===== src/rtl/adder_result_accumulator.sv =====
// rtl/adder_result_accumulator.sv - reduction stage summing NUM_TERMS adder results
//
// Purpose:
//   Accepts adder results (in_sum, in_carry) over a valid/ready handshake,
//   adds NUM_TERMS of them into a wide accumulator, then holds the total
//   together with sticky overflow / any-carry flags on a valid/ready output.
//
// Ports:
//   clk, rst_n      clock (rising edge), asynchronous active-low reset
//   in_valid/ready  upstream handshake; in_ready is combinational
//   in_sum          WIDTH+1 bit adder sum (MSB is the adder carry-out)
//   in_carry        adder carry flag, ORed into out_any_carry, never added
//   clear           synchronous abort of the current reduction
//   out_valid/ready downstream handshake
//   out_total       sum of NUM_TERMS in_sum values modulo 2^ACC_WIDTH
//   out_overflow    sticky: the accumulation wrapped past 2^ACC_WIDTH
//   out_any_carry   sticky: in_carry was set on some accepted term
module adder_result_accumulator #(
  parameter int WIDTH     = 8,
  parameter int ACC_WIDTH = 16,
  parameter int NUM_TERMS = 4
) (
  input  logic                 clk,
  input  logic                 rst_n,
  input  logic                 in_valid,
  output logic                 in_ready,
  input  logic [WIDTH:0]       in_sum,
  input  logic                 in_carry,
  input  logic                 clear,
  output logic                 out_valid,
  input  logic                 out_ready,
  output logic [ACC_WIDTH-1:0] out_total,
  output logic                 out_overflow,
  output logic                 out_any_carry
);

  localparam int CW = $clog2(NUM_TERMS + 1);
  localparam logic [CW-1:0] LAST_IDX = CW'(NUM_TERMS - 1);

  typedef enum logic [1:0] {
    S_IDLE,
    S_ACCUM,
    S_DONE
  } state_t;

  state_t               state;
  logic [ACC_WIDTH-1:0] acc;
  logic [CW-1:0]        cnt;
  logic                 ovf;
  logic                 any_carry;

  logic                 accept;
  logic [ACC_WIDTH:0]   sum_wide;
  logic                 ovf_next;
  logic                 any_carry_next;

  // Ready depends on rst_n directly so it drops the instant reset asserts,
  // not at the next edge.
  assign in_ready = rst_n && !clear && (state != S_DONE);
  assign accept   = in_valid && in_ready;

  // One extra bit captures the carry out of the accumulator width.
  assign sum_wide       = {1'b0, acc} + {{(ACC_WIDTH - WIDTH){1'b0}}, in_sum};
  assign ovf_next       = ovf | sum_wide[ACC_WIDTH];
  assign any_carry_next = any_carry | in_carry;

  always_ff @(posedge clk or negedge rst_n) begin
    if (!rst_n) begin
      state         <= S_IDLE;
      acc           <= '0;
      cnt           <= '0;
      ovf           <= 1'b0;
      any_carry     <= 1'b0;
      out_total     <= '0;
      out_overflow  <= 1'b0;
      out_any_carry <= 1'b0;
      out_valid     <= 1'b0;
    end else if (clear) begin
      // Clear wins over a same-cycle output handshake; a held result is dropped.
      state         <= S_IDLE;
      acc           <= '0;
      cnt           <= '0;
      ovf           <= 1'b0;
      any_carry     <= 1'b0;
      out_overflow  <= 1'b0;
      out_any_carry <= 1'b0;
      out_valid     <= 1'b0;
    end else begin
      case (state)
        S_IDLE, S_ACCUM: begin
          if (accept) begin
            acc       <= sum_wide[ACC_WIDTH-1:0];
            ovf       <= ovf_next;
            any_carry <= any_carry_next;
            cnt       <= cnt + CW'(1);
            if (cnt == LAST_IDX) begin
              state         <= S_DONE;
              out_total     <= sum_wide[ACC_WIDTH-1:0];
              out_overflow  <= ovf_next;
              out_any_carry <= any_carry_next;
              out_valid     <= 1'b1;
            end else begin
              state <= S_ACCUM;
            end
          end
        end
        S_DONE: begin
          if (out_ready) begin
            state         <= S_IDLE;
            acc           <= '0;
            cnt           <= '0;
            ovf           <= 1'b0;
            any_carry     <= 1'b0;
            out_overflow  <= 1'b0;
            out_any_carry <= 1'b0;
            out_valid     <= 1'b0;
          end
        end
        default: begin
          state     <= S_IDLE;
          out_valid <= 1'b0;
        end
      endcase
    end
  end

endmodule

===== config.mk =====
export PLATFORM = asap7
export DESIGN_NAME = adder_result_accumulator
export DESIGN_NICKNAME = d
export VERILOG_FILES = /design/src/rtl/adder_result_accumulator.sv
export SDC_FILE = /design/constraint.sdc
export NUM_CORES = 1
export LEC_CHECK = 0
export BUFFER_PORTS_ARGS = -buffer_cell BUFx2_ASAP7_75t_R
export CELL_PAD_IN_SITES_DETAIL_PLACEMENT = 0
export CELL_PAD_IN_SITES_GLOBAL_PLACEMENT = 2
export CORE_MARGIN = 1.2
export CORE_UTILIZATION = 43
export CORNER = WC
export DETAILED_ROUTE_END_ITERATION = 8
export PLACE_DENSITY_LB_ADDON = 0.1
export SYNTH_ARGS = -nofsm -noshare
export SYNTH_HDL_FRONTEND = slang
export SYNTH_SLANG_ARGS = --single-unit

===== constraint.sdc =====
# times in ps, capacitances in fF
create_clock -name clk -period 914 [get_ports clk]
set_input_delay 45.7 -clock clk [delete_from_list [all_inputs] [get_ports clk]]
set_output_delay 45.7 -clock clk [all_outputs]
set_load 1 [all_outputs]

# ---- Word-level counts from Yosys, hierarchy flattened
# Cells that the tools add are included.
dict set report totals {
  mem_bits_rw 0
  n_memories 0
  in_bits 15
  rom_bits 0
  latch_bits 0
  reg_bits 42
}
dict set report classes {
  n_div 0
  n_addsub 2
  mux 32
  n_mul 0
  order_cmp 0
  shift 0
  n_reduce_logical 12
  bitwise_logic 3
  n_eq_ne 7
}
# cell count
set ops {}
lappend ops {{$mux 16} 3}
lappend ops {{$pmux 16 s2} 1}
lappend ops {{$add 16x9->17} 1}
lappend ops {{$mux 1} 14}
lappend ops {{$pmux 1 s2} 5}
lappend ops {{$mux 3} 3}
lappend ops {{$ne 3x3->1 const B} 3}
lappend ops {{$mux 2} 4}
lappend ops {{$reduce_and 4->1} 2}
lappend ops {{$pmux 3 s2} 1}
lappend ops {{$reduce_and 3->1} 2}
lappend ops {{$pmux 2 s2} 1}
lappend ops {{$add 3x1->3 const B} 1}
lappend ops {{$eq 3x2->1 const B} 1}
lappend ops {{$logic_and 1x1->1} 3}
lappend ops {{$reduce_bool 3->1} 1}
lappend ops {{$eq 2x1->1 const B} 1}
lappend ops {{$eq 2x2->1 const B} 1}
lappend ops {{$logic_not 2->1} 1}
lappend ops {{$ne 2x2->1 const B} 1}
lappend ops {{$or 1x1->1} 2}
lappend ops {{$reduce_and 2->1} 1}
lappend ops {{$reduce_or 2->1} 1}
lappend ops {{$logic_not 1->1} 1}
lappend ops {{$not 1->1} 1}

# ---- Longest topological paths before layout
# Gate-level depths: netlist (run 1).
dict set report depth {
  depth_word 7
  depth_mapped 11
}

# ---- Least setup slack after synthesis (run 1)
# Ideal clock, no wire load.
dict set report synth_path {
  path_type {flip-flop to flip-flop}
  startpoint {reg acc[0]}
  endpoint {reg out_total[14]}
  arrival_time_ps 532.0
  setup_slack_ps 349.5
  path_stages_with_launch 12
  t_required_ps 881.6
  synth_period_minus_slack_ps 564.5
  path_buffers 1
  path_cell_list {DFFASRHQNx1 INVx1 AND2x2 FAx1 INVx1 OA211x2 OA31x2 AO21x2 AOI21x1 OR4x1 OA211x2 BUFx6f}
}
dict set report synth_via {
  elab_chain_cells 1
}
# item line_no
set synth_lines {}
lappend synth_lines {{start, declared} 47} ;# logic [ACC_WIDTH-1:0] acc;
lappend synth_lines {{start signal, assigned} 92} ;# acc <= sum_wide[ACC_WIDTH-1:0];
lappend synth_lines {{$add 16x9->17} 63} ;# assign sum_wide = {1'b0, acc} + {{(ACC_WIDTH - WIDTH){1'b0}}, in_sum};
lappend synth_lines {{end signal, assigned} 98} ;# out_total <= sum_wide[ACC_WIDTH-1:0];
lappend synth_lines {{end, declared} 32} ;# output logic [ACC_WIDTH-1:0] out_total,
# Every way passes these cells.
# A chain may end at the register's enable or synchronous reset.

# ---- Worst setup path in the final report (run 1)
# Ends and elaborated chain as after synthesis.

==> impl_results.md, run 1 <==
- M3 GRT Util: 13.61%
- I/O pins: 35
- Synth Area per Inst: around 0.14 µm²
- Required @ worst endpoint: 971 ps
- GRT M2 Usage: between 10% and 20%
- Gr usage total: under 10%
- Final core occ: approximately 51%
- Final antenna-violating net count: 0
- CTS Buffer Depth: 2
- Post-detail-place hpwl: ~610 µm
- Skew final: roughly 8.6 ps
- Final Cell Area: approximately 50 µm²
- Share of post-route cells with drive strength above 1: a little over a third
- Multi-input logic area: 24.20 µm²
- Syn. warnings: 1
- Worst Path Max Fanout: 9
- CTS tree: built
- Critical Path End Type: flip-flop
- Sequential area share after synthesis: 37.21%
- Clock Sinks: between 40 and 50
- Pin count of the biggest net entering global routing: 27
- Synth Register Bits: between 40 and 50
- Initial core utilization: between 40% and 50%
- PD cells: just under 4000 nW/µm²
- Gr busiest metal: M2
- Worst-skew pair later-pin latency: 82 ps
- First-pass GRT wire length: between 1000 and 1500 µm
- DIE AREA: approximately 150 µm²
- CTS clock-pin slew for the worst setup and hold paths: 60 ps
- Congestion Overflow GR: 0
- Total negative slack: 0 ps
- P_leak: between 400 and 500 nW
- Worst-margin pin slew: approximately 230 ps
- Post-CTS Setup Inserts: 0
- Rel. slew slack: 27.77%
- Routability cong.: ~0.53
- Port bufs: 34
- Cell variety after synth: 34
- Final layout net count: roughly 400
- Vias per cell: 6.557
- Via count: between 2000 and 3000
- Chip width: roughly 12 µm
- Total CTS buffers: 5
- Cells after synthesis: slightly above 300
- Die height: about 12 µm
- Max VDD drop: roughly 0.0013 V
- Period utilization: approximately 64%
- # DRC: 0
- Initial DRC Count: 110
- Worst min path class: in -> reg
- RSZ-0062 raised after global routing: false
- Wire length per cell: roughly 1.8 µm
- Root Driver: BUFx2
- Crit Path Class: reg -> reg
- Post-cts repair resize count: 0
- Core area: between 90 and 100 µm²
- Netlist Area Pre-Place: ~43 µm²
- H-Tree Depth: 2
- FF/Latch Area: 15.92 µm²
- Final setup viols: 0
- Final slew viol count: 0
- Status: finished clean
- Pre-Repair DR Iteration Count: 2
- Final wirelength: about 840 µm
- Maxcap violations: 0
- Min Clock Period, post-route: 583.1 ps
- Vias in the first global route: about 2800
- Final hold violations: 0
- Arrival @ worst endpoint: 640 ps
- Startpoint types: flip-flop
- Antenna cells: 0
- M4 Resource Use GR: between 1.5 and 2%
- Achievable Freq: 1715 MHz
- Row cnt: 36
- Synth-to-layout area growth: 15.09%
- Filler cells: 540
- Instance area at placement: between 40 and 50 µm²
## timing repair
item | in CTS | in global routing
hold buffers | 3 | 2
endpoints found under the hold margin | 17 | 2
setup endpoints to repair | 0 | 0
## critical path: stages, from the launching register on
cell	delay, ps
DFFASRHQNx1	108
INVx1	27
AND2x2	38
FAx1	43
INVx1	31
OA211x2	69
OA31x2	45
AO21x2	49
AOI21x1	62
OR4x1	46
OA211x2	39
## cell usage after synthesis
| master | count | area, µm² |
|---|---|---|
| AOI21x1 | 5 | 0.5832 |
| OR3x1 | 11 | 0.9623 |
| OA221x2 | 1 | 0.2333 |
| OA31x2 | 3 | 0.6561 |
| OA211x2 | 7 | 0.8165 |
| AO31x2 | 4 | 0.9331 |
| AND2x4 | 2 | 0.2916 |
| INVx1 | 37 | 1.618 |
| XOR2x2 | 4 | 0.6415 |
| OA21x2 | 19 | 1.939 |
| XNOR2x2 | 16 | 2.566 |
| OAI21x1 | 17 | 1.983 |
| AOI211x1 | 4 | 0.6998 |
| AND2x2 | 16 | 1.400 |
| OR4x1 | 4 | 0.4082 |
| AO21x2 | 1 | 0.1021 |
| BUFx6f | 1 | 0.1458 |
| OAI22x1 | 3 | 0.4374 |
| BUFx2 | 7 | 0.5103 |
| FAx1 | 1 | 0.2041 |
| NOR2x1 | 16 | 1.400 |
| OR2x2 | 9 | 0.7873 |
| AO211x2 | 1 | 0.2333 |
| TIEHIx1 | 1 | 0.04374 |
| AOI22x1 | 2 | 0.2916 |
| AND5x1 | 4 | 0.4666 |
| AO21x1 | 31 | 2.712 |
| BUFx3 | 4 | 0.3499 |
| NAND2x1 | 8 | 0.6998 |
| AND3x1 | 14 | 1.225 |
| AO22x1 | 5 | 0.6561 |
| MAJx2 | 3 | 0.3937 |
| DFFASRHQNx1 | 42 | 15.92 |
| NOR3x1 | 3 | 0.4811 |
## final cells by class
class / count / area share [%]
Multi-Input combinational cell: 214 / 49.14
Inverter: 37 / 3.286
Sequential cell: 42 / 32.33
Clock buffer: 7 / 1.036
Tap cell: 72 / 4.263
Tie cell: 42 / 3.730
Timing Repair Buffer: 41 / 6.069
Clock inverter: 1 / 0.1480
## cells by family after synthesis
group | count (synthesis) | share of synthesized area, %
xor gates and xnor gates | 20 | 7.496
and+or+nand+nor | 87 | 18.98
adders and majority gates | 4 | 1.397
AOI/OAI and AO/OA | 103 | 28.69
DFF | 42 | 37.21
buffers and inverters | 49 | 6.133
other | 1 | 0.1022
## sequential cells by signal (all words and copies together) (netlist names)
signal	count
out_any_carry	1
out_valid	1
cnt	3
ovf	1
any_carry	1
state	2
out_total	16
out_overflow	1
acc	16
## cells in the final DEF (no fill, tap or decap), drive strengths merged, types with 5 or more instances in the layout
| cell | netlist | routed |
|---|---|---|
| BUF | 12 | 48 |
| DFFASRHQN | 42 | 42 |
| TIEHI | 1 | 42 |
| INV | 37 | 38 |
| AO21 | 32 | 32 |
| OA21 | 19 | 19 |
| AND2 | 18 | 18 |
| OAI21 | 17 | 17 |
| XNOR2 | 16 | 16 |
| NOR2 | 16 | 16 |
| AND3 | 14 | 14 |
| OR3 | 11 | 11 |
| OR2 | 9 | 9 |
| NAND2 | 8 | 8 |
| OA211 | 7 | 7 |
| AOI21 | 5 | 5 |
| AO22 | 5 | 5 |
## report_power, final
group	switching [W]	internal (W)
sequential	0.0000115	0.0000539
clock	0.0000137	0.00000643
combinational	0.0000515	0.0000544
total	0.0000767	0.000115
## per-stage QoR
step           power [W]  hold WS (ps)  setup slack (ps)  cells
6_report       0.0001919         7.675             330.9    456
3_3_place_gp   0.0001732         74.87             337.3    443
4_1_cts        0.0001931        0.8521             320.7    454
2_1_floorplan  0.0001563         17.45             349.5    347
3_5_place_dp   0.0001729         74.49             329.0    443
5_1_grt        0.0002014        0.4104             300.4    456
## final timing paths
path | startpoint | endpoint | slack, ps | cells after the start
max | acc[0] | out_total[14] | 331 | 10
min in group asynchronous | rst_n | out_total[11] | 32 | 3
max in group asynchronous | rst_n | out_total[10] | 805 | 3
min | in_carry | any_carry | 8 | 3
min reg2reg | acc[1] | acc[1] | 82 | 1
max reg2reg | acc[0] | out_total[14] | 331 | 10
## per-layer routing
metal,vias up,wire [µm]
M7,-,0
M6,0,0
M5,0,25
M4,25,49
M3,117,394
M2,1686,370
M1,1162,-
No activity file was read; power rests on OpenSTA's default activity.
==> inputs of run 2 (changes only) <==
CORE_UTILIZATION = 40   (was 43)
clock period = 610 ps   (was 914 ps; I/O delays follow)
==> run 2 against run 1 <==
Effect of this change: critical path type unchanged; critical path depth unchanged; first-iteration DRC count down 63%; total power increased by 54%; non-clock buffer count increased by 8; sequential power is 49% higher; utilization down 2.4 points; clock power is 89% higher.
==> impl_results.md, run 2 (same netlist as run 1, synthesis figures left out) <==
- Status: finished clean
- CTS Buffer Depth: 2
- Total power: approximately 0.0003 W
- Vias per cell: between 6 and 7
- Required @ worst endpoint: around 670 ps
- Final Cell Area: 50.14 µm²
- Most frequent cells in the layout: BUFx2 (54), DFFASRHQNx1 (42), TIEHIx1 (42), INVx1 (37), AO21x1 (31)
- Achievable Freq: ~1700 MHz
- Max VDD drop: around 0.0022 V
- DIE AREA: between 150 and 200 µm²
- Clock Sinks: 42
- Initial core utilization: about two fifths
- Root Driver: BUFx2
- CTS tree: built
- M3 GRT Util: around 12%
- Commonest non-fill, non-tap cell in the layout: BUFx2
- CTS clock-pin slew for the worst setup and hold paths: roughly 60 ps
- Worst min path class: in -> reg
- Crit Path Class: reg -> reg
- # DRC: 0
- GRT M2 Usage: between 10% and 20%
- Crit path buf inv count: 2
- Critical Path End Type: flip-flop
- Pin count of the biggest net entering global routing: 28
- Wire length per cell: 1.779 µm
- Post-detail-place hpwl: about 620 µm
- P_leak: about 490 nW
- Filler cells: between 500 and 600
- Slowest CP cell: DFFASRHQNx1
- Startpoint types: flip-flop
- Routability cong.: 0.5362
- Core area: ~100 µm²
- Gr usage total: 6.363%
- Via count: around 3000
- Vias in the first global route: approximately 2800
- Share of post-route cells with drive strength above 1: 36.48%
- Total negative slack: 0 ps
- Skew final: roughly 9.3 ps
- Initial DRC Count: 41
- Rel. slew slack: 32.03%
- I/O pins: 35
- Post-cts repair resize count: 0
- PD cells: 5895 nW/µm²
- H-Tree Depth: 2
- Chip width: approximately 13 µm
- Port bufs: 34
- Regs by FF count: acc (16), out_total (16), cnt (3)
- Worst-skew pair later-pin latency: around 84 ps
- Final antenna-violating net count: 0
- Gr busiest metal: M2
- Final wirelength: between 800 and 900 µm
- Worst-margin pin slew: 217.5 ps
- Slowest stage delay, CP: 108 ps
- Instance area at placement: between 40 and 50 µm²
- First-pass GRT wire length: roughly 1300 µm
- Synth-to-layout area growth: 17.17%
- CP cell instances: INVx1 > AND2x2 > FAx1 > INVx1 > OA211x2 > OA31x2 > AO21x2 > AOI21x1 > OR4x1 > OA211x2
- Arrival @ worst endpoint: roughly 640 ps
- Multi-input logic area: 24.20 µm²
- Final setup viols: 0
- M4 Resource Use GR: ~1.9%
- Total CTS buffers: 5
- Worst Path Max Fanout: 9
- Pre-Repair DR Iteration Count: 2
- Final slew viol count: 0
- Maxcap violations: 0
- Min Clock Period, post-route: between 500 and 600 ps
- Top delay family on crit path: compound AO/OA/AOI/OAI gates
- Antenna cells: 0
- Die height: between 10 and 15 µm
- Final hold violations: 0
- RSZ-0062 raised after global routing: false
- Period utilization: between 90 and 100%
- Congestion Overflow GR: 0
- Row cnt: 37
- Final layout net count: between 400 and 500
- FF/Latch Area: 15.92 µm²
[run 2: worst reg2reg max path, delay by kind of cell, from the launching register on]
| family | cells | stage delay, ps |
|---|---|---|
| compound gates | 5 | 264 |
| flops | 1 | 108 |
| simple gates | 2 | 87 |
| buf+inv | 2 | 57 |
| fa+ha+maj | 1 | 42 |
[run 2: worst paths after layout]
kind | startpoint | to | slack (ps) | cells past startpoint
setup reg to reg | acc[0] | out_total[14] | 28 | 10
hold reg to reg | acc[1] | acc[1] | 81 | 1
max in group asynchronous | rst_n | acc[8] | 528 | 3
min in group asynchronous | rst_n | any_carry | 26 | 4
hold / removal | in_sum[0] | acc[0] | 9 | 4
setup / recovery | acc[0] | out_total[14] | 28 | 10
[run 2: area by class of cell]
cell class / count / share of cell area [%]
multi-input combinational: 214 / 48.27
sequential: 42 / 31.75
timing repair buffer: 49 / 7.153
tap: 74 / 4.304
tie: 42 / 3.664
inverter: 37 / 3.228
clock buffer: 8 / 1.628
[run 2: power breakdown]
group	switching [W]	internal, W
logic	0.0000773	0.0000821
registers	0.0000169	0.0000808
clock network	0.0000206	0.0000175
[run 2: layer usage]
layer	part of all wire, %	routed length (µm)
M2	44	361
M3	48	399
M4	4.9	41
M5	3.1	26
M6	0	0
M7	0	0
[run 2: what timing repair did]
item | 4_1_cts | 5_1_grt
endpoints found under the hold margin | 19 | 1
setup buffers | 0 | 0
hold buffers | 7 | 1
[run 2: stage by stage]
stage,cells,utilization [%],setup WS (ps),hold slack (ps)
4_1_cts,465,48.85,28.90,1.316
3_3_place_gp,450,47.55,39.10,69.13
2_1_floorplan,347,-,45.54,2.252
6_report,466,48.92,28.16,9.168
3_5_place_dp,450,47.55,38.25,69.88
5_1_grt,466,48.92,7.630,2.637
